This design was run with modified .lib files in place of the original ASAP7 PDK's. Gate delays, capacitances and power were changed (see the excerpt below), so these are not the results of the original ASAP7. The PDK's .lef, .gds and wire RC files are unchanged.

[src/rtl/seq_addsub.sv]
`default_nettype none
// ============================================================================
// Module      : seq_addsub
// Description : Multi-cycle adder/subtractor. Ripples WIDTH/SLICE slices, one
//               slice per clock, with valid/ready handshakes on both sides.
//               Define SEQ_ADDSUB_FLAGS_EN to generate zero/negative/overflow.
// Revision    : 1.0 - initial release
// ============================================================================
module seq_addsub #(
    parameter int WIDTH = 32,
    parameter int SLICE = 8
) (
    input  logic             clk,
    input  logic             rst_n,
    input  logic             in_valid,
    output logic             in_ready,
    input  logic [WIDTH-1:0] x,
    input  logic [WIDTH-1:0] y,
    input  logic             sub,
    output logic             out_valid,
    input  logic             out_ready,
    output logic [WIDTH-1:0] out,
    output logic             carry_out,
    output logic             zero,
    output logic             negative,
    output logic             overflow
);

    localparam int c_NSL   = WIDTH / SLICE;
    localparam int c_IDX_W = (c_NSL > 1) ? $clog2(c_NSL) : 1;

    generate
        if ((WIDTH % SLICE != 0) || (SLICE > WIDTH)) begin : g_param_check
            $error("seq_addsub: WIDTH must be a multiple of SLICE and SLICE <= WIDTH");
        end
    endgenerate

    typedef enum logic [1:0] {
        S_IDLE = 2'd0,
        S_RUN  = 2'd1,
        S_DONE = 2'd2
    } state_t;

    state_t             r_state;
    state_t             w_state_next;
    logic               w_accept;
    logic               w_last;

    logic [WIDTH-1:0]   r_x;
    logic [WIDTH-1:0]   r_y;
    logic               r_sub;
    logic [c_IDX_W-1:0] r_idx;
    logic               r_carry;
    logic [WIDTH-1:0]   r_result;
    logic               r_cout;

    logic [SLICE-1:0]   w_x_slice;
    logic [SLICE-1:0]   w_y_slice;
    logic [SLICE:0]     w_sum;
    logic [WIDTH-1:0]   w_result_next;

    assign w_last = (r_idx == c_IDX_W'(c_NSL - 1));

    // Slice mux, one-slice add and merge of the new slice into the result
    always_comb begin
        w_x_slice     = '0;
        w_y_slice     = '0;
        w_result_next = r_result;
        for (int i = 0; i < c_NSL; i++) begin
            if (r_idx == c_IDX_W'(i)) begin
                w_x_slice = r_x[i*SLICE +: SLICE];
                w_y_slice = r_y[i*SLICE +: SLICE];
            end
        end
        w_sum = {1'b0, w_x_slice}
              + {1'b0, w_y_slice ^ {SLICE{r_sub}}}
              + {{SLICE{1'b0}}, r_carry};
        for (int i = 0; i < c_NSL; i++) begin
            if (r_idx == c_IDX_W'(i)) begin
                w_result_next[i*SLICE +: SLICE] = w_sum[SLICE-1:0];
            end
        end
    end

    always_comb begin
        w_state_next = r_state;
        w_accept     = 1'b0;
        case (r_state)
            S_IDLE: begin
                if (in_valid) begin
                    w_accept     = 1'b1;
                    w_state_next = S_RUN;
                end
            end
            S_RUN: begin
                if (w_last) begin
                    w_state_next = S_DONE;
                end
            end
            S_DONE: begin
                if (out_ready) begin
                    w_state_next = S_IDLE;
                end
            end
            default: w_state_next = S_IDLE;
        endcase
    end

    always_ff @(posedge clk) begin
        if (!rst_n) begin
            r_state  <= S_IDLE;
            r_x      <= '0;
            r_y      <= '0;
            r_sub    <= 1'b0;
            r_idx    <= '0;
            r_carry  <= 1'b0;
            r_result <= '0;
            r_cout   <= 1'b0;
        end else begin
            r_state <= w_state_next;
            if (w_accept) begin
                r_x     <= x;
                r_y     <= y;
                r_sub   <= sub;
                r_idx   <= '0;
                // Carry-in of 1 completes the two's complement of y
                r_carry <= sub;
            end else if (r_state == S_RUN) begin
                r_result <= w_result_next;
                r_carry  <= w_sum[SLICE];
                r_idx    <= r_idx + c_IDX_W'(1);
                if (w_last) begin
                    r_cout <= w_sum[SLICE];
                end
            end
        end
    end

    assign in_ready  = (r_state == S_IDLE);
    assign out_valid = (r_state == S_DONE);
    assign out       = r_result;
    assign carry_out = r_cout;

`ifdef SEQ_ADDSUB_FLAGS_EN
    logic r_zero;
    logic r_negative;
    logic r_overflow;

    always_ff @(posedge clk) begin
        if (!rst_n) begin
            r_zero     <= 1'b0;
            r_negative <= 1'b0;
            r_overflow <= 1'b0;
        end else if ((r_state == S_RUN) && w_last) begin
            r_zero     <= (w_result_next == '0);
            r_negative <= w_result_next[WIDTH-1];
            r_overflow <= (r_x[WIDTH-1] == (r_y[WIDTH-1] ^ r_sub))
                        & (w_result_next[WIDTH-1] != r_x[WIDTH-1]);
        end
    end

    assign zero     = r_zero;
    assign negative = r_negative;
    assign overflow = r_overflow;
`else
    assign zero     = 1'b0;
    assign negative = 1'b0;
    assign overflow = 1'b0;
`endif

endmodule
`default_nettype wire

[config.mk]
export PLATFORM = asap7
export DESIGN_NAME = seq_addsub
export DESIGN_NICKNAME = d
export VERILOG_FILES = /design/src/rtl/seq_addsub.sv
export SDC_FILE = /design/constraint.sdc
export NUM_CORES = 1
export LEC_CHECK = 0
export ABC_AREA = 1
export ABC_CLOCK_PERIOD_IN_PS = 395
export BUFFER_PORTS_ARGS = -buffer_cell BUFx2_ASAP7_75t_R
export CAP_MARGIN = 20
export CORE_MARGIN = 0.5
export CORE_UTILIZATION = 51
export CORNER = TC
export CTS_CLUSTER_SIZE = 25
export DETAILED_ROUTE_END_ITERATION = 8
export PLACE_DENSITY = 0.81
export SYNTH_ARGS = -nofsm -noshare
export SYNTH_HDL_FRONTEND = slang
export SYNTH_SLANG_ARGS = --single-unit
export TC_NLDM_LIB_FILES = /design/modified/asap7sc7p5t_AO_RVT_TT_nldm_211120.lib /design/modified/asap7sc7p5t_INVBUF_RVT_TT_nldm_220122.lib /design/modified/asap7sc7p5t_OA_RVT_TT_nldm_211120.lib /design/modified/asap7sc7p5t_SIMPLE_RVT_TT_nldm_211120.lib /design/modified/asap7sc7p5t_SEQ_RVT_TT_nldm_220123.lib
[constraint.sdc]
# times in ps, capacitances in fF
create_clock -name clk -period 395 [get_ports clk]
set_clock_uncertainty 15 [all_clocks]
set_input_delay 59.25 -clock clk [delete_from_list [all_inputs] [get_ports clk]]
set_output_delay 59.25 -clock clk [all_outputs]
set_load 5 [all_outputs]
[asap7_excerpts/config.mk]
# Excerpt of asap7/config.mk
# A value set with ?= is a default, which the design's own settings replace.
export DONT_USE_CELLS          = *x1p*_ASAP7* *xp*_ASAP7*
export DONT_USE_CELLS          += SDF* ICG*
export PLACE_DENSITY ?= 0.60
export MIN_ROUTING_LAYER       ?= M2
export MIN_CLK_ROUTING_LAYER   ?= M4
export MAX_ROUTING_LAYER       ?= M7
[asap7_excerpts/tech.lef]
# Excerpt of asap7/lef/asap7_tech_1x_201209.lef
LAYER M1
  TYPE ROUTING ;
  DIRECTION VERTICAL ;
  PITCH 0.036 ;
  WIDTH 0.018 ;
END M1
LAYER M2
  TYPE ROUTING ;
  DIRECTION HORIZONTAL ;
  WIDTH 0.018 ;
  PITCH 0.045 0.036 ;
END M2
LAYER M3
  TYPE ROUTING ;
  DIRECTION VERTICAL ;
  PITCH 0.036 ;
  WIDTH 0.018 ;
END M3
LAYER M4
  TYPE ROUTING ;
  DIRECTION HORIZONTAL ;
  PITCH 0.048 ;
  WIDTH 0.024 ;
END M4
LAYER M5
  TYPE ROUTING ;
  DIRECTION VERTICAL ;
  PITCH 0.048 ;
  WIDTH 0.024 ;
END M5
LAYER M6
  TYPE ROUTING ;
  DIRECTION HORIZONTAL ;
  PITCH 0.064 ;
  WIDTH 0.032 ;
END M6
LAYER M7
  TYPE ROUTING ;
  DIRECTION VERTICAL ;
  PITCH 0.064 ;
  WIDTH 0.032 ;
  TYPE ROUTING ;
  DIRECTION VERTICAL ;
END M7
# Excerpt of asap7/lef/asap7sc7p5t_28_R_1x_220121a.lef
SITE asap7sc7p5t
  CLASS CORE ;
  SIZE 0.054 BY 0.270 ;
END asap7sc7p5t
[asap7_excerpts/setRC.tcl]
# Excerpt of asap7/setRC.tcl
# Resistance in kohm and capacitance in fF, per um of wire. Final timing uses extracted values instead.
set_layer_rc -layer M2 -resistance 4.62311E-02 -capacitance 1.84542E-01
set_layer_rc -layer M3 -resistance 3.63251E-02 -capacitance 1.53955E-01
set_layer_rc -layer M4 -resistance 2.03083E-02 -capacitance 1.89434E-01
set_layer_rc -layer M5 -resistance 1.93005E-02 -capacitance 1.71593E-01
set_layer_rc -layer M6 -resistance 1.18619E-02 -capacitance 1.76146E-01
set_layer_rc -layer M7 -resistance 1.25311E-02 -capacitance 1.47030E-01
set_wire_rc -signal -resistance 3.23151E-02 -capacitance 1.73323E-01
set_wire_rc -clock -resistance 5.13971E-02 -capacitance 1.44549E-01
[asap7_excerpts/modified/cells.lib]
/* modified .lib (not the original values) */
/* Excerpt of the modified library that the flow read. It holds, for a selection of cell families,
   the type with the most total area after synthesis of the first run. It also covers part of the
   worst setup path after synthesis of the first run. Delay tables are given for some arcs of that
   path, cut to the rows and columns near its slews and loads. Where several tables fit an arc's
   edges, the slowest sets its delay; tables that set no delay on this path are left out. The other
   tables are samples, cut to their first index points. Units and nominal conditions, the same in
   each file, are given once. Everything else is left out. */
/* /design/modified/asap7sc7p5t_AO_RVT_TT_nldm_211120.lib (modified) */
library (asap7sc7p5t_AO_RVT_TT_nldm_211120) {
  delay_model : table_lookup;
  capacitive_load_unit (1,ff);
  leakage_power_unit : "1pW";
  time_unit : "1ps";
  voltage_unit : "1V";
  input_threshold_pct_fall : 50;
  input_threshold_pct_rise : 50;
  nom_voltage : 0.7;
  output_threshold_pct_fall : 50;
  output_threshold_pct_rise : 50;
  slew_lower_threshold_pct_fall : 10;
  slew_lower_threshold_pct_rise : 10;
  slew_upper_threshold_pct_fall : 90;
  slew_upper_threshold_pct_rise : 90;
  lu_table_template (delay_template_7x7_x1) {
    variable_1 : input_net_transition;
    variable_2 : total_output_net_capacitance;
  }
  power_lut_template (power_template_7x7_x1) {
    variable_1 : input_transition_time;
    variable_2 : total_output_net_capacitance;
  }
  cell (AO21x1_ASAP7_75t_R) {
    area : 0.08748;
    pin (Y) {
      direction : output;
      function : "(A1 * A2) + (B)";
      timing () {
        related_pin : "A2";
        timing_sense : positive_unate;
        timing_type : combinational;
        cell_fall (delay_template_7x7_x1) {
          index_1 ("20, 40, 80, 160");
          index_2 ("0.72, 1.44, 2.88");
          values ( \
            "22.8718, 25.8234, 30.9365", \
            "27.7106, 30.7889, 36.08", \
            "34.4319, 37.6138, 42.9759", \
            "43.7129, 47.127, 52.6504" \
          );
        }
      }
    }
    pin (A1) {
      direction : input;
      capacitance : 0.706152;
      rise_capacitance : 0.706152;
      fall_capacitance : 0.695298;
    }
    pin (A2) {
      direction : input;
      capacitance : 0.723925;
      rise_capacitance : 0.723925;
      fall_capacitance : 0.723405;
    }
    pin (B) {
      direction : input;
      capacitance : 0.724836;
      rise_capacitance : 0.716928;
      fall_capacitance : 0.724836;
    }
  }
  cell (AOI21x1_ASAP7_75t_R) {
    area : 0.11664;
    leakage_power () {
      value : 139.655;
    }
    pin (Y) {
      direction : output;
      function : "(!A1 * !B) + (!A2 * !B)";
      internal_power () {
        related_pin : "B";
        when : "(!A1 * !A2)";
        rise_power (power_template_7x7_x1) {
          index_1 ("5, 10, 20");
          index_2 ("0.36, 0.72, 1.44");
          values ( \
            "0.25873, 0.262756, 0.267668", \
            "0.25287, 0.257877, 0.262407", \
            "0.252603, 0.252541, 0.254113" \
          );
        }
      }
    }
    pin (A1) {
      direction : input;
      capacitance : 1.4129;
      rise_capacitance : 1.39551;
      fall_capacitance : 1.4129;
    }
    pin (A2) {
      direction : input;
      capacitance : 1.22338;
      rise_capacitance : 1.22338;
      fall_capacitance : 1.22233;
    }
    pin (B) {
      direction : input;
      capacitance : 1.44065;
      rise_capacitance : 1.44065;
      fall_capacitance : 1.43815;
    }
  }
}
/* /design/modified/asap7sc7p5t_INVBUF_RVT_TT_nldm_220122.lib (modified) */
library (asap7sc7p5t_INVBUF_RVT_TT_nldm_211120) {
  lu_table_template (delay_template_7x7_x1) {
    variable_1 : input_net_transition;
    variable_2 : total_output_net_capacitance;
  }
  cell (BUFx2_ASAP7_75t_R) {
    area : 0.0729;
    leakage_power () {
      value : 136.426;
    }
    pin (Y) {
      direction : output;
      function : "A";
    }
    pin (A) {
      direction : input;
      capacitance : 0.65182;
      rise_capacitance : 0.65182;
      fall_capacitance : 0.651761;
    }
  }
  cell (BUFx6f_ASAP7_75t_R) {
    area : 0.1458;
    pin (Y) {
      direction : output;
      function : "A";
      timing () {
        related_pin : "A";
        timing_sense : positive_unate;
        timing_type : combinational;
        cell_fall (delay_template_7x7_x1) {
          index_1 ("40, 80, 160");
          index_2 ("2.88, 5.76, 11.52, 23.04");
          values ( \
            "20.728, 22.4977, 25.4608, 30.5987", \
            "27.0397, 28.9661, 32.0528, 37.3238", \
            "35.5824, 37.7387, 41.1136, 46.6234" \
          );
        }
      }
    }
    pin (A) {
      direction : input;
      capacitance : 1.4675;
      rise_capacitance : 1.46606;
      fall_capacitance : 1.4675;
    }
  }
  cell (INVx1_ASAP7_75t_R) {
    area : 0.04374;
    leakage_power () {
      value : 66.5064;
    }
    pin (Y) {
      direction : output;
      function : "!A";
      timing () {
        related_pin : "A";
        timing_sense : negative_unate;
        timing_type : combinational;
        cell_rise (delay_template_7x7_x1) {
          index_1 ("20, 40");
          index_2 ("1.44, 2.88, 5.76");
          values ( \
            "10.9934, 15.2385, 23.3694", \
            "14.903, 20.33, 28.7726" \
          );
        }
      }
    }
    pin (A) {
      direction : input;
      capacitance : 0.750113;
      rise_capacitance : 0.750113;
      fall_capacitance : 0.749773;
    }
  }
}
/* /design/modified/asap7sc7p5t_OA_RVT_TT_nldm_211120.lib (modified) */
library (asap7sc7p5t_OA_RVT_TT_nldm_211120) {
  lu_table_template (delay_template_7x7_x1) {
    variable_1 : input_net_transition;
    variable_2 : total_output_net_capacitance;
  }
  power_lut_template (power_template_7x7_x1) {
    variable_1 : input_transition_time;
    variable_2 : total_output_net_capacitance;
  }
  cell (OA21x2_ASAP7_75t_R) {
    area : 0.10206;
    leakage_power () {
      value : 215.165;
    }
    pin (Y) {
      direction : output;
      function : "(A1 * B) + (A2 * B)";
      timing () {
        related_pin : "A1";
        timing_sense : positive_unate;
        timing_type : combinational;
        cell_rise (delay_template_7x7_x1) {
          index_1 ("5, 10");
          index_2 ("1.44, 2.88");
          values ( \
            "21.2452, 24.9598", \
            "22.7771, 26.4892" \
          );
        }
      }
      internal_power () {
        related_pin : "B";
        when : "(!A1 * A2)";
        rise_power (power_template_7x7_x1) {
          index_1 ("5, 10, 20");
          index_2 ("1.44, 2.88, 5.76");
          values ( \
            "0.288342, 0.302276, 0.316413", \
            "0.282195, 0.295709, 0.310207", \
            "0.275248, 0.281504, 0.297251" \
          );
        }
      }
    }
    pin (A1) {
      direction : input;
      capacitance : 0.654527;
      rise_capacitance : 0.645631;
      fall_capacitance : 0.654527;
    }
    pin (A2) {
      direction : input;
      capacitance : 0.690171;
      rise_capacitance : 0.68903;
      fall_capacitance : 0.690171;
    }
    pin (B) {
      direction : input;
      capacitance : 0.675732;
      rise_capacitance : 0.675732;
      fall_capacitance : 0.666831;
    }
  }
}
/* /design/modified/asap7sc7p5t_SIMPLE_RVT_TT_nldm_211120.lib (modified) */
library (asap7sc7p5t_SIMPLE_RVT_TT_nldm_211120) {
  lu_table_template (delay_template_7x7_x1) {
    variable_1 : input_net_transition;
    variable_2 : total_output_net_capacitance;
  }
  cell (AND3x1_ASAP7_75t_R) {
    area : 0.08748;
    leakage_power () {
      value : 73.5548;
    }
    pin (Y) {
      direction : output;
      function : "(A * B * C)";
      timing () {
        related_pin : "A";
        timing_sense : positive_unate;
        timing_type : combinational;
        cell_rise (delay_template_7x7_x1) {
          index_1 ("5, 10, 20");
          index_2 ("0.72, 1.44, 2.88");
          values ( \
            "21.4651, 25.1719, 31.5111", \
            "22.735, 26.4881, 32.7545", \
            "25.5438, 29.189, 35.5172" \
          );
        }
      }
    }
    pin (A) {
      direction : input;
      capacitance : 0.548472;
      rise_capacitance : 0.547865;
      fall_capacitance : 0.548472;
    }
    pin (B) {
      direction : input;
      capacitance : 0.514304;
      rise_capacitance : 0.514304;
      fall_capacitance : 0.503224;
    }
    pin (C) {
      direction : input;
      capacitance : 0.51363;
      rise_capacitance : 0.51363;
      fall_capacitance : 0.501528;
    }
  }
  cell (FAx1_ASAP7_75t_R) {
    area : 0.20412;
    leakage_power () {
      value : 299.186;
    }
    pin (CON) {
      direction : output;
      function : "(!A * !B) + (!A * !CI) + (!B * !CI)";
      timing () {
        related_pin : "B";
        timing_sense : negative_unate;
        timing_type : combinational;
        when : "(A * !CI)";
        cell_fall (delay_template_7x7_x1) {
          index_1 ("10, 20");
          index_2 ("0.72, 1.44");
          values ( \
            "19.1064, 23.8935", \
            "22.7237, 27.5021" \
          );
        }
      }
    }
    pin (SN) {
      direction : output;
      function : "(A * B * !CI) + (A * !B * CI) + (!A * B * CI) + (!A * !B * !CI)";
    }
    pin (A) {
      direction : input;
      capacitance : 2.13754;
      rise_capacitance : 2.13325;
      fall_capacitance : 2.13754;
    }
    pin (B) {
      direction : input;
      capacitance : 2.33615;
      rise_capacitance : 2.33516;
      fall_capacitance : 2.33615;
    }
    pin (CI) {
      direction : input;
      capacitance : 1.74852;
      rise_capacitance : 1.74599;
      fall_capacitance : 1.74852;
    }
  }
  cell (NAND2x1_ASAP7_75t_R) {
    area : 0.08748;
    leakage_power () {
      value : 105.833;
    }
    pin (Y) {
      direction : output;
      function : "(!A) + (!B)";
    }
    pin (A) {
      direction : input;
      capacitance : 1.11891;
      rise_capacitance : 1.11891;
      fall_capacitance : 1.07799;
    }
    pin (B) {
      direction : input;
      capacitance : 1.11907;
      rise_capacitance : 1.11739;
      fall_capacitance : 1.11907;
    }
  }
  cell (NAND2x2_ASAP7_75t_R) {
    area : 0.1458;
    pin (Y) {
      direction : output;
      function : "(!A) + (!B)";
      timing () {
        related_pin : "A";
        timing_sense : negative_unate;
        timing_type : combinational;
        cell_rise (delay_template_7x7_x1) {
          index_1 ("5, 10, 20");
          index_2 ("1.44, 2.88, 5.76");
          values ( \
            "11.1326, 14.4116, 20.5843", \
            "12.9616, 16.1959, 22.5612", \
            "16.8978, 20.1852, 26.4988" \
          );
        }
      }
    }
    pin (A) {
      direction : input;
      capacitance : 2.17192;
      rise_capacitance : 2.17192;
      fall_capacitance : 2.08772;
    }
    pin (B) {
      direction : input;
      capacitance : 2.30466;
      rise_capacitance : 2.3031;
      fall_capacitance : 2.30466;
    }
  }
  cell (NOR2x1_ASAP7_75t_R) {
    area : 0.08748;
    leakage_power () {
      value : 113.247;
    }
    pin (Y) {
      direction : output;
      function : "(!A * !B)";
      timing () {
        related_pin : "B";
        timing_sense : negative_unate;
        timing_type : combinational;
        cell_fall (delay_template_7x7_x1) {
          index_1 ("20, 40");
          index_2 ("0.72, 1.44, 2.88");
          values ( \
            "11.9157, 15.1308, 20.2643", \
            "15.5839, 19.9659, 26.7284" \
          );
        }
      }
    }
    pin (A) {
      direction : input;
      capacitance : 0.911238;
      rise_capacitance : 0.877006;
      fall_capacitance : 0.911238;
    }
    pin (B) {
      direction : input;
      capacitance : 0.925634;
      rise_capacitance : 0.925634;
      fall_capacitance : 0.923386;
    }
  }
  cell (TIELOx1_ASAP7_75t_R) {
    area : 0.04374;
    leakage_power () {
      value : 1.5397;
    }
    pin (L) {
      direction : output;
      function : "0";
    }
  }
  cell (XOR2x2_ASAP7_75t_R) {
    area : 0.16038;
    leakage_power () {
      value : 236.902;
    }
    pin (Y) {
      direction : output;
      function : "(A * !B) + (!A * B)";
      timing () {
        related_pin : "A";
        timing_sense : negative_unate;
        timing_type : combinational;
        when : "B";
        cell_rise (delay_template_7x7_x1) {
          index_1 ("10, 20");
          index_2 ("1.44, 2.88, 5.76");
          values ( \
            "26.7005, 29.7064, 34.8584", \
            "29.2727, 32.2465, 37.3897" \
          );
        }
      }
    }
    pin (A) {
      direction : input;
      capacitance : 0.801128;
      rise_capacitance : 0.730058;
      fall_capacitance : 0.801128;
    }
    pin (B) {
      direction : input;
      capacitance : 0.845667;
      rise_capacitance : 0.845667;
      fall_capacitance : 0.838973;
    }
  }
}
/* /design/modified/asap7sc7p5t_SEQ_RVT_TT_nldm_220123.lib (modified) */
library (asap7sc7p5t_SEQ_RVT_TT_nldm_220123) {
  lu_table_template (delay_template_7x7) {
    variable_1 : input_net_transition;
    variable_2 : total_output_net_capacitance;
  }
  power_lut_template (passive_power_template_7x1) {
    variable_1 : input_transition_time;
  }
  cell (DFFHQNx1_ASAP7_75t_R) {
    area : 0.2916;
    leakage_power () {
      value : 257.305;
    }
    pin (QN) {
      direction : output;
      function : "IQN";
      timing () {
        related_pin : "CLK";
        timing_sense : non_unate;
        timing_type : rising_edge;
        cell_fall (delay_template_7x7) {
          index_1 ("5, 10, 20");
          index_2 ("2.88, 5.76, 11.52");
          values ( \
            "59.5343, 72.0849, 92.9228", \
            "61.2899, 73.8409, 94.6737", \
            "64.5938, 77.1479, 97.988" \
          );
        }
      }
    }
    pin (CLK) {
      direction : input;
      capacitance : 0.493725;
      rise_capacitance : 0.493446;
      fall_capacitance : 0.493725;
      internal_power () {
        when : "(!D * !QN)";
        fall_power (passive_power_template_7x1) {
          index_1 ("5, 10");
          values ( \
            "0.900924, 0.895536" \
          );
        }
      }
    }
    pin (D) {
      direction : input;
      capacitance : 0.581175;
      rise_capacitance : 0.581175;
      fall_capacitance : 0.577934;
    }
    ff (IQN,IQNN) {
      clocked_on : "CLK";
      next_state : "!D";
    }
  }
}
# results with the modified .lib
## The excerpt's cells in the synthesized netlist of the first run

Instances and area:

| cell type | number | total area (um^2) |
|---|---|---|
| DFFHQNx1 | 103 | 30.035 |
| OA21x2 | 101 | 10.308 |
| AOI21x1 | 56 | 6.532 |
| INVx1 | 104 | 4.549 |
| AO21x1 | 40 | 3.499 |
| XOR2x2 | 17 | 2.726 |
| NOR2x1 | 30 | 2.624 |
| NAND2x1 | 28 | 2.449 |
| BUFx2 | 30 | 2.187 |
| AND3x1 | 8 | 0.700 |
| BUFx6f | 4 | 0.583 |
| FAx1 | 2 | 0.408 |
| NAND2x2 | 2 | 0.292 |
| TIELOx1 | 1 | 0.044 |
| other types (13) | 66 | 8.442 |
| total | 592 | 75.379 |

## Cell delays on the worst setup path before layout of the first run

Ideal clock, no wire load.

- Path kind: register to register
- Launch clock arrival: 0.0 ps

Arc by arc:

| cell type | arc | transitions | slew at the input (ps) | output load (fF) | arc delay (ps) | output arrival (ps) |
|---|---|---|---|---|---|---|
| DFFHQNx1 | CLK->QN | rise->fall | 0.0 | 6.29 | 72.3 | 72.3 |
| BUFx6f | A->Y | fall->fall | 57.0 | 10.59 | 27.8 | 100.0 |
| NAND2x2 | A->Y | fall->rise | 13.8 | 5.33 | 23.1 | 123.2 |
| NOR2x1 | B->Y | rise->fall | 33.1 | 0.61 | 13.7 | 136.9 |
| AO221x1 | C->Y | fall->fall | 15.0 | 0.72 | 31.2 | 168.1 |
| AO21x1 | B->Y | fall->fall | 12.0 | 0.80 | 22.5 | 190.5 |
| XOR2x2 | A->Y | fall->rise | 10.2 | 2.34 | 28.6 | 219.2 |
| FAx1 | B->CON | rise->fall | 13.1 | 0.75 | 20.4 | 239.6 |
| INVx1 | A->Y | fall->rise | 28.0 | 3.74 | 19.7 | 259.3 |
| FAx1 | CI->SN | rise->fall | 27.3 | 2.89 | 94.1 | 353.5 |
| AO21x1 | A2->Y | fall->fall | 71.4 | 1.44 | 36.1 | 389.6 |
| AOI21x1 | B->Y | fall->rise | 15.9 | 0.58 | 12.7 | 402.3 |

- Data arrival time: 402.3 ps
- Required time: 358.4 ps
- Slack: -43.9 ps

# results with the modified .lib
==> results of run 1 <==
==> synthesized netlist by cell type, drive strengths merged <==
| master | number |
|---|---|
| AOI22 | 8 |
| AO21 | 40 |
| XNOR2 | 2 |
| FA | 2 |
| NOR3 | 2 |
| AND3 | 8 |
| AO22 | 2 |
| NOR2 | 36 |
| OAI21 | 11 |
| TIELO | 1 |
| XOR2 | 17 |
| NAND2 | 30 |
| DFFHQN | 103 |
| BUF | 36 |
| OA21 | 101 |
| INV | 107 |
| AND2 | 8 |
| OA211 | 17 |
| AO221 | 1 |
| OAI22 | 4 |
| AOI21 | 56 |
==> layer usage <==
| layer | wire, µm | track usage | share of wire |
|---|---|---|---|
| M7 | 0 | 0 | 0 |
| M6 | 0 | 0 | 0 |
| M5 | 39 | 0.0271 | 0.028 |
| M4 | 129 | 0.0330 | 0.091 |
| M3 | 710 | 0.205 | 0.50 |
| M2 | 534 | 0.238 | 0.38 |
==> logic make-up (layout without fill, tap and decap cells) <==
group / after synthesis / count (layout) / share of synthesized area
AO/OA/AOI/OAI: 240 / 240 / 0.342
buffers and inverters: 143 / 262 / 0.107
flip-flops: 103 / 103 / 0.398
AND/OR/NAND/NOR: 84 / 84 / 0.106
XOR/XNOR: 19 / 19 / 0.0404
adder cells (fa/ha/maj): 2 / 2 / 0.00542
other: 1 / 3 / 0.000580
==> sequential cells by signal, indices dropped and copies added, names as in the netlist <==
register   flops
out           32
r_idx          2
r_x           32
r_state        2
r_sub          1
r_y           32
carry_out      1
r_carry        1
==> report_power, final <==
part	internal (mW)	switching (mW)
Combinational	0.143	0.118
Sequential	0.524	0.0117
Clock	0.126	0.109
Total	0.793	0.239
==> layout by cell type, fill, tap and decap left out, drive strengths merged <==
master	netlist	routed
BUF	36	153
INV	107	109
DFFHQN	103	103
OA21	101	101
AOI21	56	56
AO21	40	40
NOR2	36	36
NAND2	30	30
XOR2	17	17
OA211	17	17
OAI21	11	11
AOI22	8	8
AND3	8	8
AND2	8	8
OAI22	4	4
TIELO	1	3
AO22	2	2
NOR3	2	2
XNOR2	2	2
FA	2	2
AO221	1	1
==> worst max-delay path by stage <==
stage | endpoint
after floorplan | out[1]
after global placement | out[31]
after detailed placement | out[31]
after CTS | out[31]
after global routing | out[22]
final | out[15]
==> metrics by stage <==
step / utilization / hold slack [ps] / instances / power [mW]
3_3_place_gp: 0.593 / 40.2 / 782 / 0.814
6_report: 0.610 / 8.70 / 801 / 1.03
4_1_cts: 0.610 / 8.35 / 801 / 1.03
2_1_floorplan: - / 39.1 / 594 / 0.771
3_5_place_dp: 0.593 / 40.8 / 782 / 0.816
5_1_grt: 0.610 / 4.80 / 801 / 1.05
==> cell type report <==
| class | count | area [µm²] |
|---|---|---|
| fillers | 753 | 56.0 |
| multi-input cells | 345 | 37.3 |
| flip-flops and latches | 103 | 30.0 |
| repair buffers | 139 | 10.8 |
| inverters | 107 | 4.78 |
| well taps | 88 | 2.57 |
| clock buffers | 14 | 1.88 |
| clock inverters | 2 | 0.175 |
| tie cells | 3 | 0.131 |
==> repair_timing <==
item / in CTS / in global routing
setup buffers: 3 / 0
resized for setup: 1 / 0
pin swaps: 6 / 7
endpoints found under the setup margin: 18 / 26
endpoints found under the hold margin: 0 / 0
gates cloned: 0 / 0
==> metrics.md, run 1 <==
| Metric | Value |
|---|---|
| Flops & latches, synth | slightly above 100 |
| Worst stage delay on the critical path | a little over 80 ps |
| Endpoint of the worst hold-timing path | r_y[25] |
| Synth area leaders | DFFHQNx1_ASAP7_75t_R (40%), OA21x2_ASAP7_75t_R (14%), AOI21x1_ASAP7_75t_R (8.7%) |
| Global placement routability congestion | ~0.53 |
| Count of standard-cell rows | 44 |
| Core region area | around 140 µm² |
| Antenna Diode Count | 0 |
| Vias after detailed routing | 5,300 |
| Fmax | about 2500 MHz |
| Delay-heaviest family, CP | compound AO/OA/AOI/OAI gates |
| Sum of buffers and inverters on the critical path | 2 |
| Power per cell area | 11,800 mW/mm² |
| Worst reg2reg path depth | 15 |
| Post-Syn Area per Cell | between 0.1 and 0.15 µm² |
| Clk root buf | BUFx4_ASAP7_75t_R |
| Clk slew on worst S/H paths | approximately 25 ps |
| Type of the worst setup path | register to register |
| Maximum number of pins on one net before global-route repair | 67 |
| Max-cap violations | 0 |
| Number of buffers created by CTS | 9 |
| Origin of the critical flop-to-flop path | r_idx[1] |
| Max-slew headroom | 0.556 |
| Final critical delay including setup and external delays | between 400 and 500 ps |
| Fraction of the yosys area taken by sequential cells | 0.398 |
| Routed length per placed instance | 1.77 µm |
| Clock tree from TritonCTS | done |
| Number of failing setup endpoints in the final timing report | 19 |
| Proportion of layout cells with a drive suffix above 1 | 0.440 |
| Actual slew at the worst max-slew pin | roughly 140 ps |
| Final critical-path share of the clock period | 1.03 |
| Vias per cell | between 6 and 7 |
| Height of the die | between 10 and 15 µm |
| Launch point of the worst path | r_idx[1] |
| RSZ-0062 raised after global routing | true |
| Number of routed nets with antenna violations | 0 |
| Total placed instance area | 85.3 µm² |
| DRC violation count after routing | 0 |
| Leakage Power | about 90 nW |
| Slowest CP cell | DFFHQNx2_ASAP7_75t_R |
| Status | complete, but fails checks |
| TritonRoute pass-1 iters | 2 |
| Min-Delay Startpoint | y[25] |
| Proportion of netlist area held by the largest area contributor | 0.398 |
| Worst setup slack after layout | -10.9 ps |
| # H-tree levels | 3 |
| Port Buf Inserts | 103 |
| Overall global routing resource usage | 0.103 |
| Failing checks | setup timing |
| Cell type contributing the most total cell area after synthesis | DFFHQNx1_ASAP7_75t_R |
| Worst slack at placement | -14.4 ps |
| Cell breakdown of the critical path | NAND2x2, NOR2x1, AO221x1, AO21x1, XOR2x2, FAx1, INVx1, BUFx3, NAND2x1, AOI21x1, OAI21x1, NOR2x1, OAI21x1, XOR2x2, AOI21x1 |
| Hold buffer count at CTS | 0 |
| Starting density of the core | 0.525 |
| Net count of the finished layout | slightly below 800 |
| Clock tree buffer depth | 2 |
| I/O pin count | 107 |
| Register-to-Register Setup Slack | -11 ps |
| End of the worst register-to-register path | out[15] |
| Setup crit end kind | register |
| CTS Sinks | 103 |
| Setup TNS | -140 ps |
| Die Span X | around 13 µm |
| DRT Wirelength | approximately 1400 µm |
| Post-synthesis cell count | 592 |
| Vias in the first global route | 5,087 |
| Number of cells traversed by the worst hold path | 2 |
| Fin. max-slew vios | 0 |
| Detail Placement HPWL | ~1100 µm |
| Initial detailed-routing violation count | 80 |
| Crit path launch type | register |
| Class of the tightest hold or removal check | primary input to register |
| Growth of design area from synthesis to finish | 16.3% |
| Later-pin clock latency in the skew report | around 52 ps |
| Die footprint | about 170 µm² |
| First-pass GRT wire length | around 2300 µm |
| Endpoints failing hold | 0 |
| Logic depth of the worst path, buffers included | 15 |
| Max rail drop VDD | ~3300 µV |
| Count of distinct cell types in the synthesized netlist | 27 |
| Worst EP required | between 400 and 500 ps |
| Arrival time worst endpoint | about 430 ps |
| Synthesis warning total | 1 |
| Biggest fanout along the worst timing path | 4 |
| Final Cell Area | 87.7 µm² |
| Global route overflow | 0 |
| Post-synthesis instance area | ~75 µm² |
Power figures use the tool's default switching activity.
==> run 2: changes to the inputs <==
--- a/config.mk
+++ b/config.mk
@@ -5,12 +5,12 @@
 export SDC_FILE = /design/constraint.sdc
 export NUM_CORES = 1
 export LEC_CHECK = 0
-export ABC_AREA = 1
+export ABC_AREA = 0
 export ABC_CLOCK_PERIOD_IN_PS = 395
 export BUFFER_PORTS_ARGS = -buffer_cell BUFx2_ASAP7_75t_R
 export CAP_MARGIN = 20
 export CORE_MARGIN = 0.5
-export CORE_UTILIZATION = 51
+export CORE_UTILIZATION = 52
 export CORNER = TC
 export CTS_CLUSTER_SIZE = 25
 export DETAILED_ROUTE_END_ITERATION = 8
# results with the modified .lib
==> metrics.md, run 2 <==
| Metric | Value |
|---|---|
| Routed length per placed instance | 2.05 µm (+16%) |
| Number of failing setup endpoints in the final timing report | 22 (+3) |
| Max-cap violations | 0 (unchanged) |
| Count of distinct cell types in the synthesized netlist | 40 (+48%) |
| Fmax | 2340 MHz (-5.0%) |
| Antenna Diode Count | 0 (unchanged) |
| Final critical delay including setup and external delays | 427 ps (+21.5 ps) |
| Detail Placement HPWL | 1400 µm (+30%) |
| Clk root buf | BUFx4_ASAP7_75t_R |
| Status | complete, but fails checks |
| Number of buffers created by CTS | 9 (unchanged) |
| Maximum number of pins on one net before global-route repair | 109 (+63%) |
| Failing checks | slew limit, setup timing |
| Setup crit end kind | register |
| Type of the worst setup path | register to register |
| Actual slew at the worst max-slew pin | 324 ps (+182 ps) |
| Most repeated cell in the gate-level netlist after synthesis | OA211x2_ASAP7_75t_R |
| TritonRoute pass-1 iters | 6 (+4) |
| Sequential cell area | 30.0 µm² (unchanged) |
| Power per cell area | 11,500 mW/mm² (-2.4%) |
| Die Span X | 13.9 µm (+5.8%) |
| Final Total Pwr | 1.18 mW (+14%) |
| Class of the tightest hold or removal check | primary input to register |
| Most frequent cells in the layout | OA211x2_ASAP7_75t_R (117), BUFx2_ASAP7_75t_R (103), DFFHQNx1_ASAP7_75t_R (102), NAND2x1_ASAP7_75t_R (83), INVx1_ASAP7_75t_R (61) |
| Starting density of the core | 0.533 (+0.00798) |
| Clk slew on worst S/H paths | 25 ps (about the same) |
| Predominant post-synthesis flop cell | DFFHQNx1_ASAP7_75t_R |
| Wire length on M2 | 657 µm (+23%) |
| Vias per cell | 7.32 (+11%) |
| Final-layout fill cell count | 794 (+5.4%) |
| DRC violation count after routing | 0 (unchanged) |
| Core region area | 163 µm² (+13%) |
| Clock tree buffer depth | 2 (unchanged) |
| Die footprint | 194 µm² (+12%) |
| Synthesis warning total | 1 (unchanged) |
| Number of routed nets with antenna violations | 0 (unchanged) |
| Arrival time worst endpoint | 462 ps (+33 ps) |
| # H-tree levels | 3 (unchanged) |
| Most common cell after layout, fill and taps aside | OA211x2_ASAP7_75t_R |
| Async set-reset flop share out of synthesis | 0 (unchanged) |
| Vias in the first global route | 6,109 (+20%) |
| Initial detailed-routing violation count | 207 (+160%) |
| Height of the die | 13.9 µm (+5.8%) |
| Cell type contributing the most total cell area after synthesis | DFFHQNx1_ASAP7_75t_R |
| Vias after detailed routing | 6,437 (+21%) |
| Final critical-path share of the clock period | 1.08 (+0.0544) |
| Global placement routability congestion | 0.574 (+7.6%) |
| Worst EP required | 429 ps (+11 ps) |
| Worst slack at placement | -36.6 ps (-22.2 ps) |
| First-pass GRT wire length | 2850 µm (+22%) |
| Number of cells traversed by the worst hold path | 3 (+1) |
| Proportion of netlist area held by the largest area contributor | 0.346 (-0.0526) |
| Fraction of the yosys area taken by sequential cells | 0.346 (-0.0526) |
| M4 layer wire length in the routed design | 147 µm (+14%) |
| Post-synthesis cell count | 652 (+10%) |
| I/O pin count | 107 (unchanged) |
| Overall global routing resource usage | 0.114 (+0.0108) |
| Multi-input gate area in the final layout | 50.4 µm² (+35%) |
| Later-pin clock latency in the skew report | 53 ps (about the same) |
| Total placed instance area | 99.5 µm² (+17%) |
| Worst reg2reg path depth | 11 (-4) |
| Crit path launch type | register |
| Post-Syn Area per Cell | 0.133 µm² (+4.6%) |
| RSZ-0062 raised after global routing | true |
| Synth area leaders | DFFHQNx1_ASAP7_75t_R (35%), OA211x2_ASAP7_75t_R (16%), NAND2x1_ASAP7_75t_R (8.4%) |
| Final Cell Area | 103 µm² (+17%) |
| Proportion of layout cells with a drive suffix above 1 | 0.558 (+0.118) |
| DRT Wirelength | 1800 µm (+28%) |
| Global route overflow | 0 (unchanged) |
| Biggest fanout along the worst timing path | 15 (+11) |
| Growth of design area from synthesis to finish | 18.3% |
| Max rail drop VDD | 4030 µV (+21%) |
| Sum of M3 wire segment lengths after detailed routing | 928 µm (+31%) |
| Clock tree from TritonCTS | done |
| Most used standard cells in the synthesized netlist | OA211x2_ASAP7_75t_R (117), DFFHQNx1_ASAP7_75t_R (103), NAND2x1_ASAP7_75t_R (83) |
| Net count of the finished layout | 851 (+9.2%) |
| Post-synthesis instance area | 86.9 µm² (+15%) |
| CTS Sinks | 103 (unchanged) |
| Leakage Power | 103 nW (+15%) |
| Max-slew headroom | -0.0135 (-0.570) |
| Flops & latches, synth | 103 (unchanged) |
| Port Buf Inserts | 103 (unchanged) |
| Endpoints failing hold | 0 (unchanged) |
| Fin. max-slew vios | 15 (+15) |
| Count of standard-cell rows | 47 (+6.8%) |
| Worst setup slack after layout | -32.4 ps (-21.5 ps) |
## run 2: cell types whose count changed after synthesis, sizes merged, moves of 26 or more
cell / before / now
OA211: 17 / 117
OA21: 101 / 26
AOI21: 56 / 1
NAND2: 30 / 84
INV: 107 / 63
OR2: 0 / 26
## run 2: routing by layer
layer / global-route usage / part of all wire
M7: 0 / 0
M4: 0.0265 / 0.082
M3: 0.238 / 0.51
M2: 0.251 / 0.36
M6: 0 / 0
M5: 0.0383 / 0.039
## run 2: worst max-delay path, stage by stage (launching register included)
cell and delay, ps:
DFFHQNx2_ASAP7_75t_R 81, BUFx3_ASAP7_75t_R 27, INVx3_ASAP7_75t_R 9, BUFx6f_ASAP7_75t_R 20, AOI211x1_ASAP7_75t_R 34, OA211x2_ASAP7_75t_R 43, OR5x1_ASAP7_75t_R 50, NAND2x1_ASAP7_75t_R 18
AO221x2_ASAP7_75t_R 44, BUFx3_ASAP7_75t_R 22, NOR2x1_ASAP7_75t_R 13, OR4x2_ASAP7_75t_R 41
## run 2: layout make-up
| type | count | area share |
|---|---|---|
| Sequential cell | 103 | 0.293 |
| Multi-Input combinational cell | 432 | 0.491 |
| Clock inverter | 3 | 0.00696 |
| Timing Repair Buffer | 168 | 0.134 |
| Clock buffer | 13 | 0.0211 |
| Tie cell | 3 | 0.00128 |
| Tap cell | 94 | 0.0267 |
| Inverter | 63 | 0.0273 |
## run 2: worst paths after layout
check                start          to  slack, ps
setup / recovery  r_idx[0]      out[7]        -32
setup reg to reg  r_idx[0]      out[7]        -32
hold reg to reg     out[4]      out[4]         66
hold / removal    in_valid  r_state[1]         15
## run 2: through the flow
stage | utilization | setup TNS (ps) | hold WS [ps] | cells
3_5_place_dp | 0.610 | -396 | 66.3 | 861
6_report | 0.630 | -348 | 15.2 | 879
4_1_cts | 0.629 | -300 | 13.4 | 878
2_1_floorplan | - | -1431 | 53.7 | 654
3_3_place_gp | 0.610 | -284 | 66.5 | 861
5_1_grt | 0.630 | -653 | 11.6 | 879
## run 2: report_power, final
group	switching, mW	total (mW)	internal, mW
clock	0.117	0.273	0.156
sequential	0.0176	0.544	0.526
combinational	0.149	0.363	0.213
total	0.284	1.18	0.895
## run 2: repair_timing
action,in CTS,in global routing
setup buffers,1,2
gates resized for setup,3,0
endpoints found under the setup margin,22,22
hold buffers,0,0
pin swaps,9,12
## run 2: kinds of logic (layout without fill, tap and decap cells)
kind of cell    Yosys count  after routing  synth area share
compound gates          220            220             0.332
simple gates            193            193             0.203
flops                   103            103             0.346
buf+inv                 116            247            0.0834
fa+ha+maj                 5              5           0.00923
other cells               1              3          0.000504
xor+xnor                 14             14            0.0259
==> run 3: changes to the inputs <==
--- a/config.mk
+++ b/config.mk
@@ -6,16 +6,17 @@
 export NUM_CORES = 1
 export LEC_CHECK = 0
 export ABC_AREA = 0
-export ABC_CLOCK_PERIOD_IN_PS = 395
+export ABC_CLOCK_PERIOD_IN_PS = 450
 export BUFFER_PORTS_ARGS = -buffer_cell BUFx2_ASAP7_75t_R
 export CAP_MARGIN = 20
 export CORE_MARGIN = 0.5
-export CORE_UTILIZATION = 52
+export CORE_UTILIZATION = 58
 export CORNER = TC
 export CTS_CLUSTER_SIZE = 25
 export DETAILED_ROUTE_END_ITERATION = 8
-export PLACE_DENSITY = 0.81
+export PLACE_DENSITY = 0.86
 export SYNTH_ARGS = -nofsm -noshare
 export SYNTH_HDL_FRONTEND = slang
 export SYNTH_SLANG_ARGS = --single-unit
 export TC_NLDM_LIB_FILES = /design/modified/asap7sc7p5t_AO_RVT_TT_nldm_211120.lib /design/modified/asap7sc7p5t_INVBUF_RVT_TT_nldm_220122.lib /design/modified/asap7sc7p5t_OA_RVT_TT_nldm_211120.lib /design/modified/asap7sc7p5t_SIMPLE_RVT_TT_nldm_211120.lib /design/modified/asap7sc7p5t_SEQ_RVT_TT_nldm_220123.lib
+export TNS_END_PERCENT = 1
==> constraint.sdc (replaced) <==
# times in ps, capacitances in fF
create_clock -name clk -period 450 [get_ports clk]
set_clock_uncertainty 15 [all_clocks]
set_input_delay 67.5 -clock clk [delete_from_list [all_inputs] [get_ports clk]]
set_output_delay 67.5 -clock clk [all_outputs]
set_load 5 [all_outputs]
# results with the modified .lib
==> metrics.md, run 3 (synthesis results as in run 2) <==
| Metric | Value |
|---|---|
| Leakage Power | 94.4 nW (-8.7%) |
| Later-pin clock latency in the skew report | 52 ps (about the same) |
| Number of failing setup endpoints in the final timing report | 0 (-100%) |
| Starting density of the core | 0.588 (+0.0558) |
| Hold buffer count at CTS | 0 (unchanged) |
| Delay-heaviest family, CP | simple AND/OR/NAND/NOR gates |
| DRT Wirelength | 1740 µm (-3.6%) |
| Setup TNS | 0 ps (+348 ps) |
| Number of routed nets with antenna violations | 0 (unchanged) |
| # H-tree levels | 3 (unchanged) |
| Core occupancy in the finished layout | 0.658 (+0.0282) |
| Slowest CP cell | DFFHQNx2_ASAP7_75t_R |
| Wire length on M2 | 625 µm (-4.9%) |
| Actual slew at the worst max-slew pin | 152 ps (-172 ps) |
| Sum of buffers and inverters on the critical path | 3 (-1) |
| Antenna Diode Count | 0 (unchanged) |
| TritonRoute pass-1 iters | 2 (-4) |
| Arrival time worst endpoint | 470 ps (+8 ps) |
| Growth of design area from synthesis to finish | 11.8% |
| Endpoints failing hold | 0 (unchanged) |
| Vias after detailed routing | 6,310 (-2.0%) |
| Most common cell after layout, fill and taps aside | OA211x2_ASAP7_75t_R |
| Class of the tightest hold or removal check | primary input to register |
| Final-layout fill cell count | 718 (-9.6%) |
| Type of the worst setup path | register to register |
| Uppermost metal layer occupied by signal nets | M5 |
| Clock tree buffer depth | 2 (unchanged) |
| I/O pin count | 107 (unchanged) |
| Status | finished, final reports clean |
| Maximum number of pins on one net before global-route repair | 80 (-27%) |
| Overall global routing resource usage | 0.120 (+0.00595) |
| Worst path most repeated cell | BUFx6f_ASAP7_75t_R |
| Fmax | 2290 MHz (-2.3%) |
| Setup crit end kind | register |
| Max-slew headroom | 0.525 (+0.538) |
| M4 layer wire length in the routed design | 162 µm (+10%) |
| Crit path launch type | register |
| Global route overflow | 0 (unchanged) |
| Net count of the finished layout | 806 (-5.3%) |
| Proportion of layout cells with a drive suffix above 1 | 0.530 (-0.0282) |
| Biggest fanout along the worst timing path | 19 (+4) |
| Count of standard-cell rows | 45 (-4.3%) |
| Core region area | 148 µm² (-9.5%) |
| RSZ-0062 raised after global routing | false |
| Global placement routability congestion | 0.595 (+3.6%) |
| Final critical-path share of the clock period | 0.972 (-0.109) |
| Worst stage delay on the critical path | 83 ps (+2 ps) |
| CTS Sinks | 103 (unchanged) |
| DRC violation count after routing | 0 (unchanged) |
| First-pass GRT wire length | 2750 µm (-3.5%) |
| Initial detailed-routing violation count | 150 (-28%) |
| Clk root buf | BUFx4_ASAP7_75t_R |
| Detail Placement HPWL | 1320 µm (-5.8%) |
| Max rail drop VDD | 3420 µV (-15%) |
| Most frequent cells in the layout | OA211x2_ASAP7_75t_R (117), BUFx2_ASAP7_75t_R (103), DFFHQNx1_ASAP7_75t_R (102), NAND2x1_ASAP7_75t_R (83), INVx1_ASAP7_75t_R (61) |
| Routed length per placed instance | 2.09 µm (+2.1%) |
| Final critical delay including setup and external delays | 438 ps (+10.3 ps) |
| Height of the die | 13.2 µm (-4.9%) |
| Sum of M3 wire segment lengths after detailed routing | 918 µm (-1.1%) |
| Vias in the first global route | 5,890 (-3.6%) |
| Worst EP required | 483 ps (+53 ps) |
| Port Buf Inserts | 103 (unchanged) |
| Clk slew on worst S/H paths | 24 ps (about the same) |
| Power per cell area | 9830 mW/mm² (-14%) |
| Die Span X | 13.2 µm (-4.9%) |
| Number of buffers created by CTS | 9 (unchanged) |
| Clock tree from TritonCTS | done |
| Fin. max-slew vios | 0 (-15) |
| Max-cap violations | 0 (unchanged) |
| Cell breakdown of the critical path | BUFx6f, BUFx6f, AND2x2, AO211x2, OA211x2, OR5x1, NAND2x1, AO221x2, BUFx3, NOR2x1, OR4x2 |
| Vias per cell | 7.60 (+3.8%) |
| Die footprint | 175 µm² (-9.6%) |
==> run 3: layout make-up <==
type                    instances  area, µm²  share of cell area
clock buffers                  12       1.47              0.0152
clock inverters                 4      0.379             0.00390
inverters                      63       2.80              0.0288
multi-input cells             432       50.1               0.516
flip-flops and latches        103       30.0               0.309
well taps                      90       2.62              0.0270
tie cells                       3      0.131             0.00135
repair buffers                123       9.55              0.0983
==> run 3: path summary, 6_finish.rpt <==
check                           cells after the start     start  slack [ps]    endpoint
worst max register to register                     11  r_idx[0]          12      out[7]
worst min-delay path                                3  in_valid          22  r_state[1]
worst max-delay path                               11  r_idx[0]          12      out[7]
worst min register to register                      3    out[4]          67      out[4]
==> run 3: report_power, final <==
group | total [mW] | internal (mW) | leakage, nW | switching, mW
clock | 0.187 | 0.0884 | 2.46 | 0.0990
sequential | 0.478 | 0.462 | 26.0 | 0.0160
combinational | 0.290 | 0.164 | 66.0 | 0.126
==> run 3: tightest hold or removal path, stage by stage <==
cell and delay (ps):
BUFx2_ASAP7_75t_R 14, INVx1_ASAP7_75t_R 7, AOI221x1_ASAP7_75t_R 15
==> run 3: repair_timing <==
| action | in CTS | in global routing |
|---|---|---|
| endpoints found under the setup margin | 0 | 4 |
| setup buffers | 0 | 2 |
| resized for setup | 0 | 2 |
==> run 3: per-layer routing <==
| layer | GRT usage | up-vias |
|---|---|---|
| M4 | 0.0291 | 62 |
| M2 | 0.267 | 3380 |
| M5 | 0.0247 | 0 |
| M7 | 0 | - |
| M1 | - | 2460 |
| M6 | 0 | 0 |
| M3 | 0.259 | 408 |
==> run 3: metrics by stage <==
stage	worst slack (ps)	instances	power [mW]	area, µm²	hold slack (ps)
final	12.4	830	0.955	97.1	22.4
after CTS	3.14	828	0.953	96.9	21.1
after detailed placement	8.61	812	0.782	95.0	66.9
after floorplan	-24.0	654	0.750	87.9	61.9
after global placement	14.6	812	0.779	95.0	67.0
after global routing	2.11	830	0.973	97.1	21.3
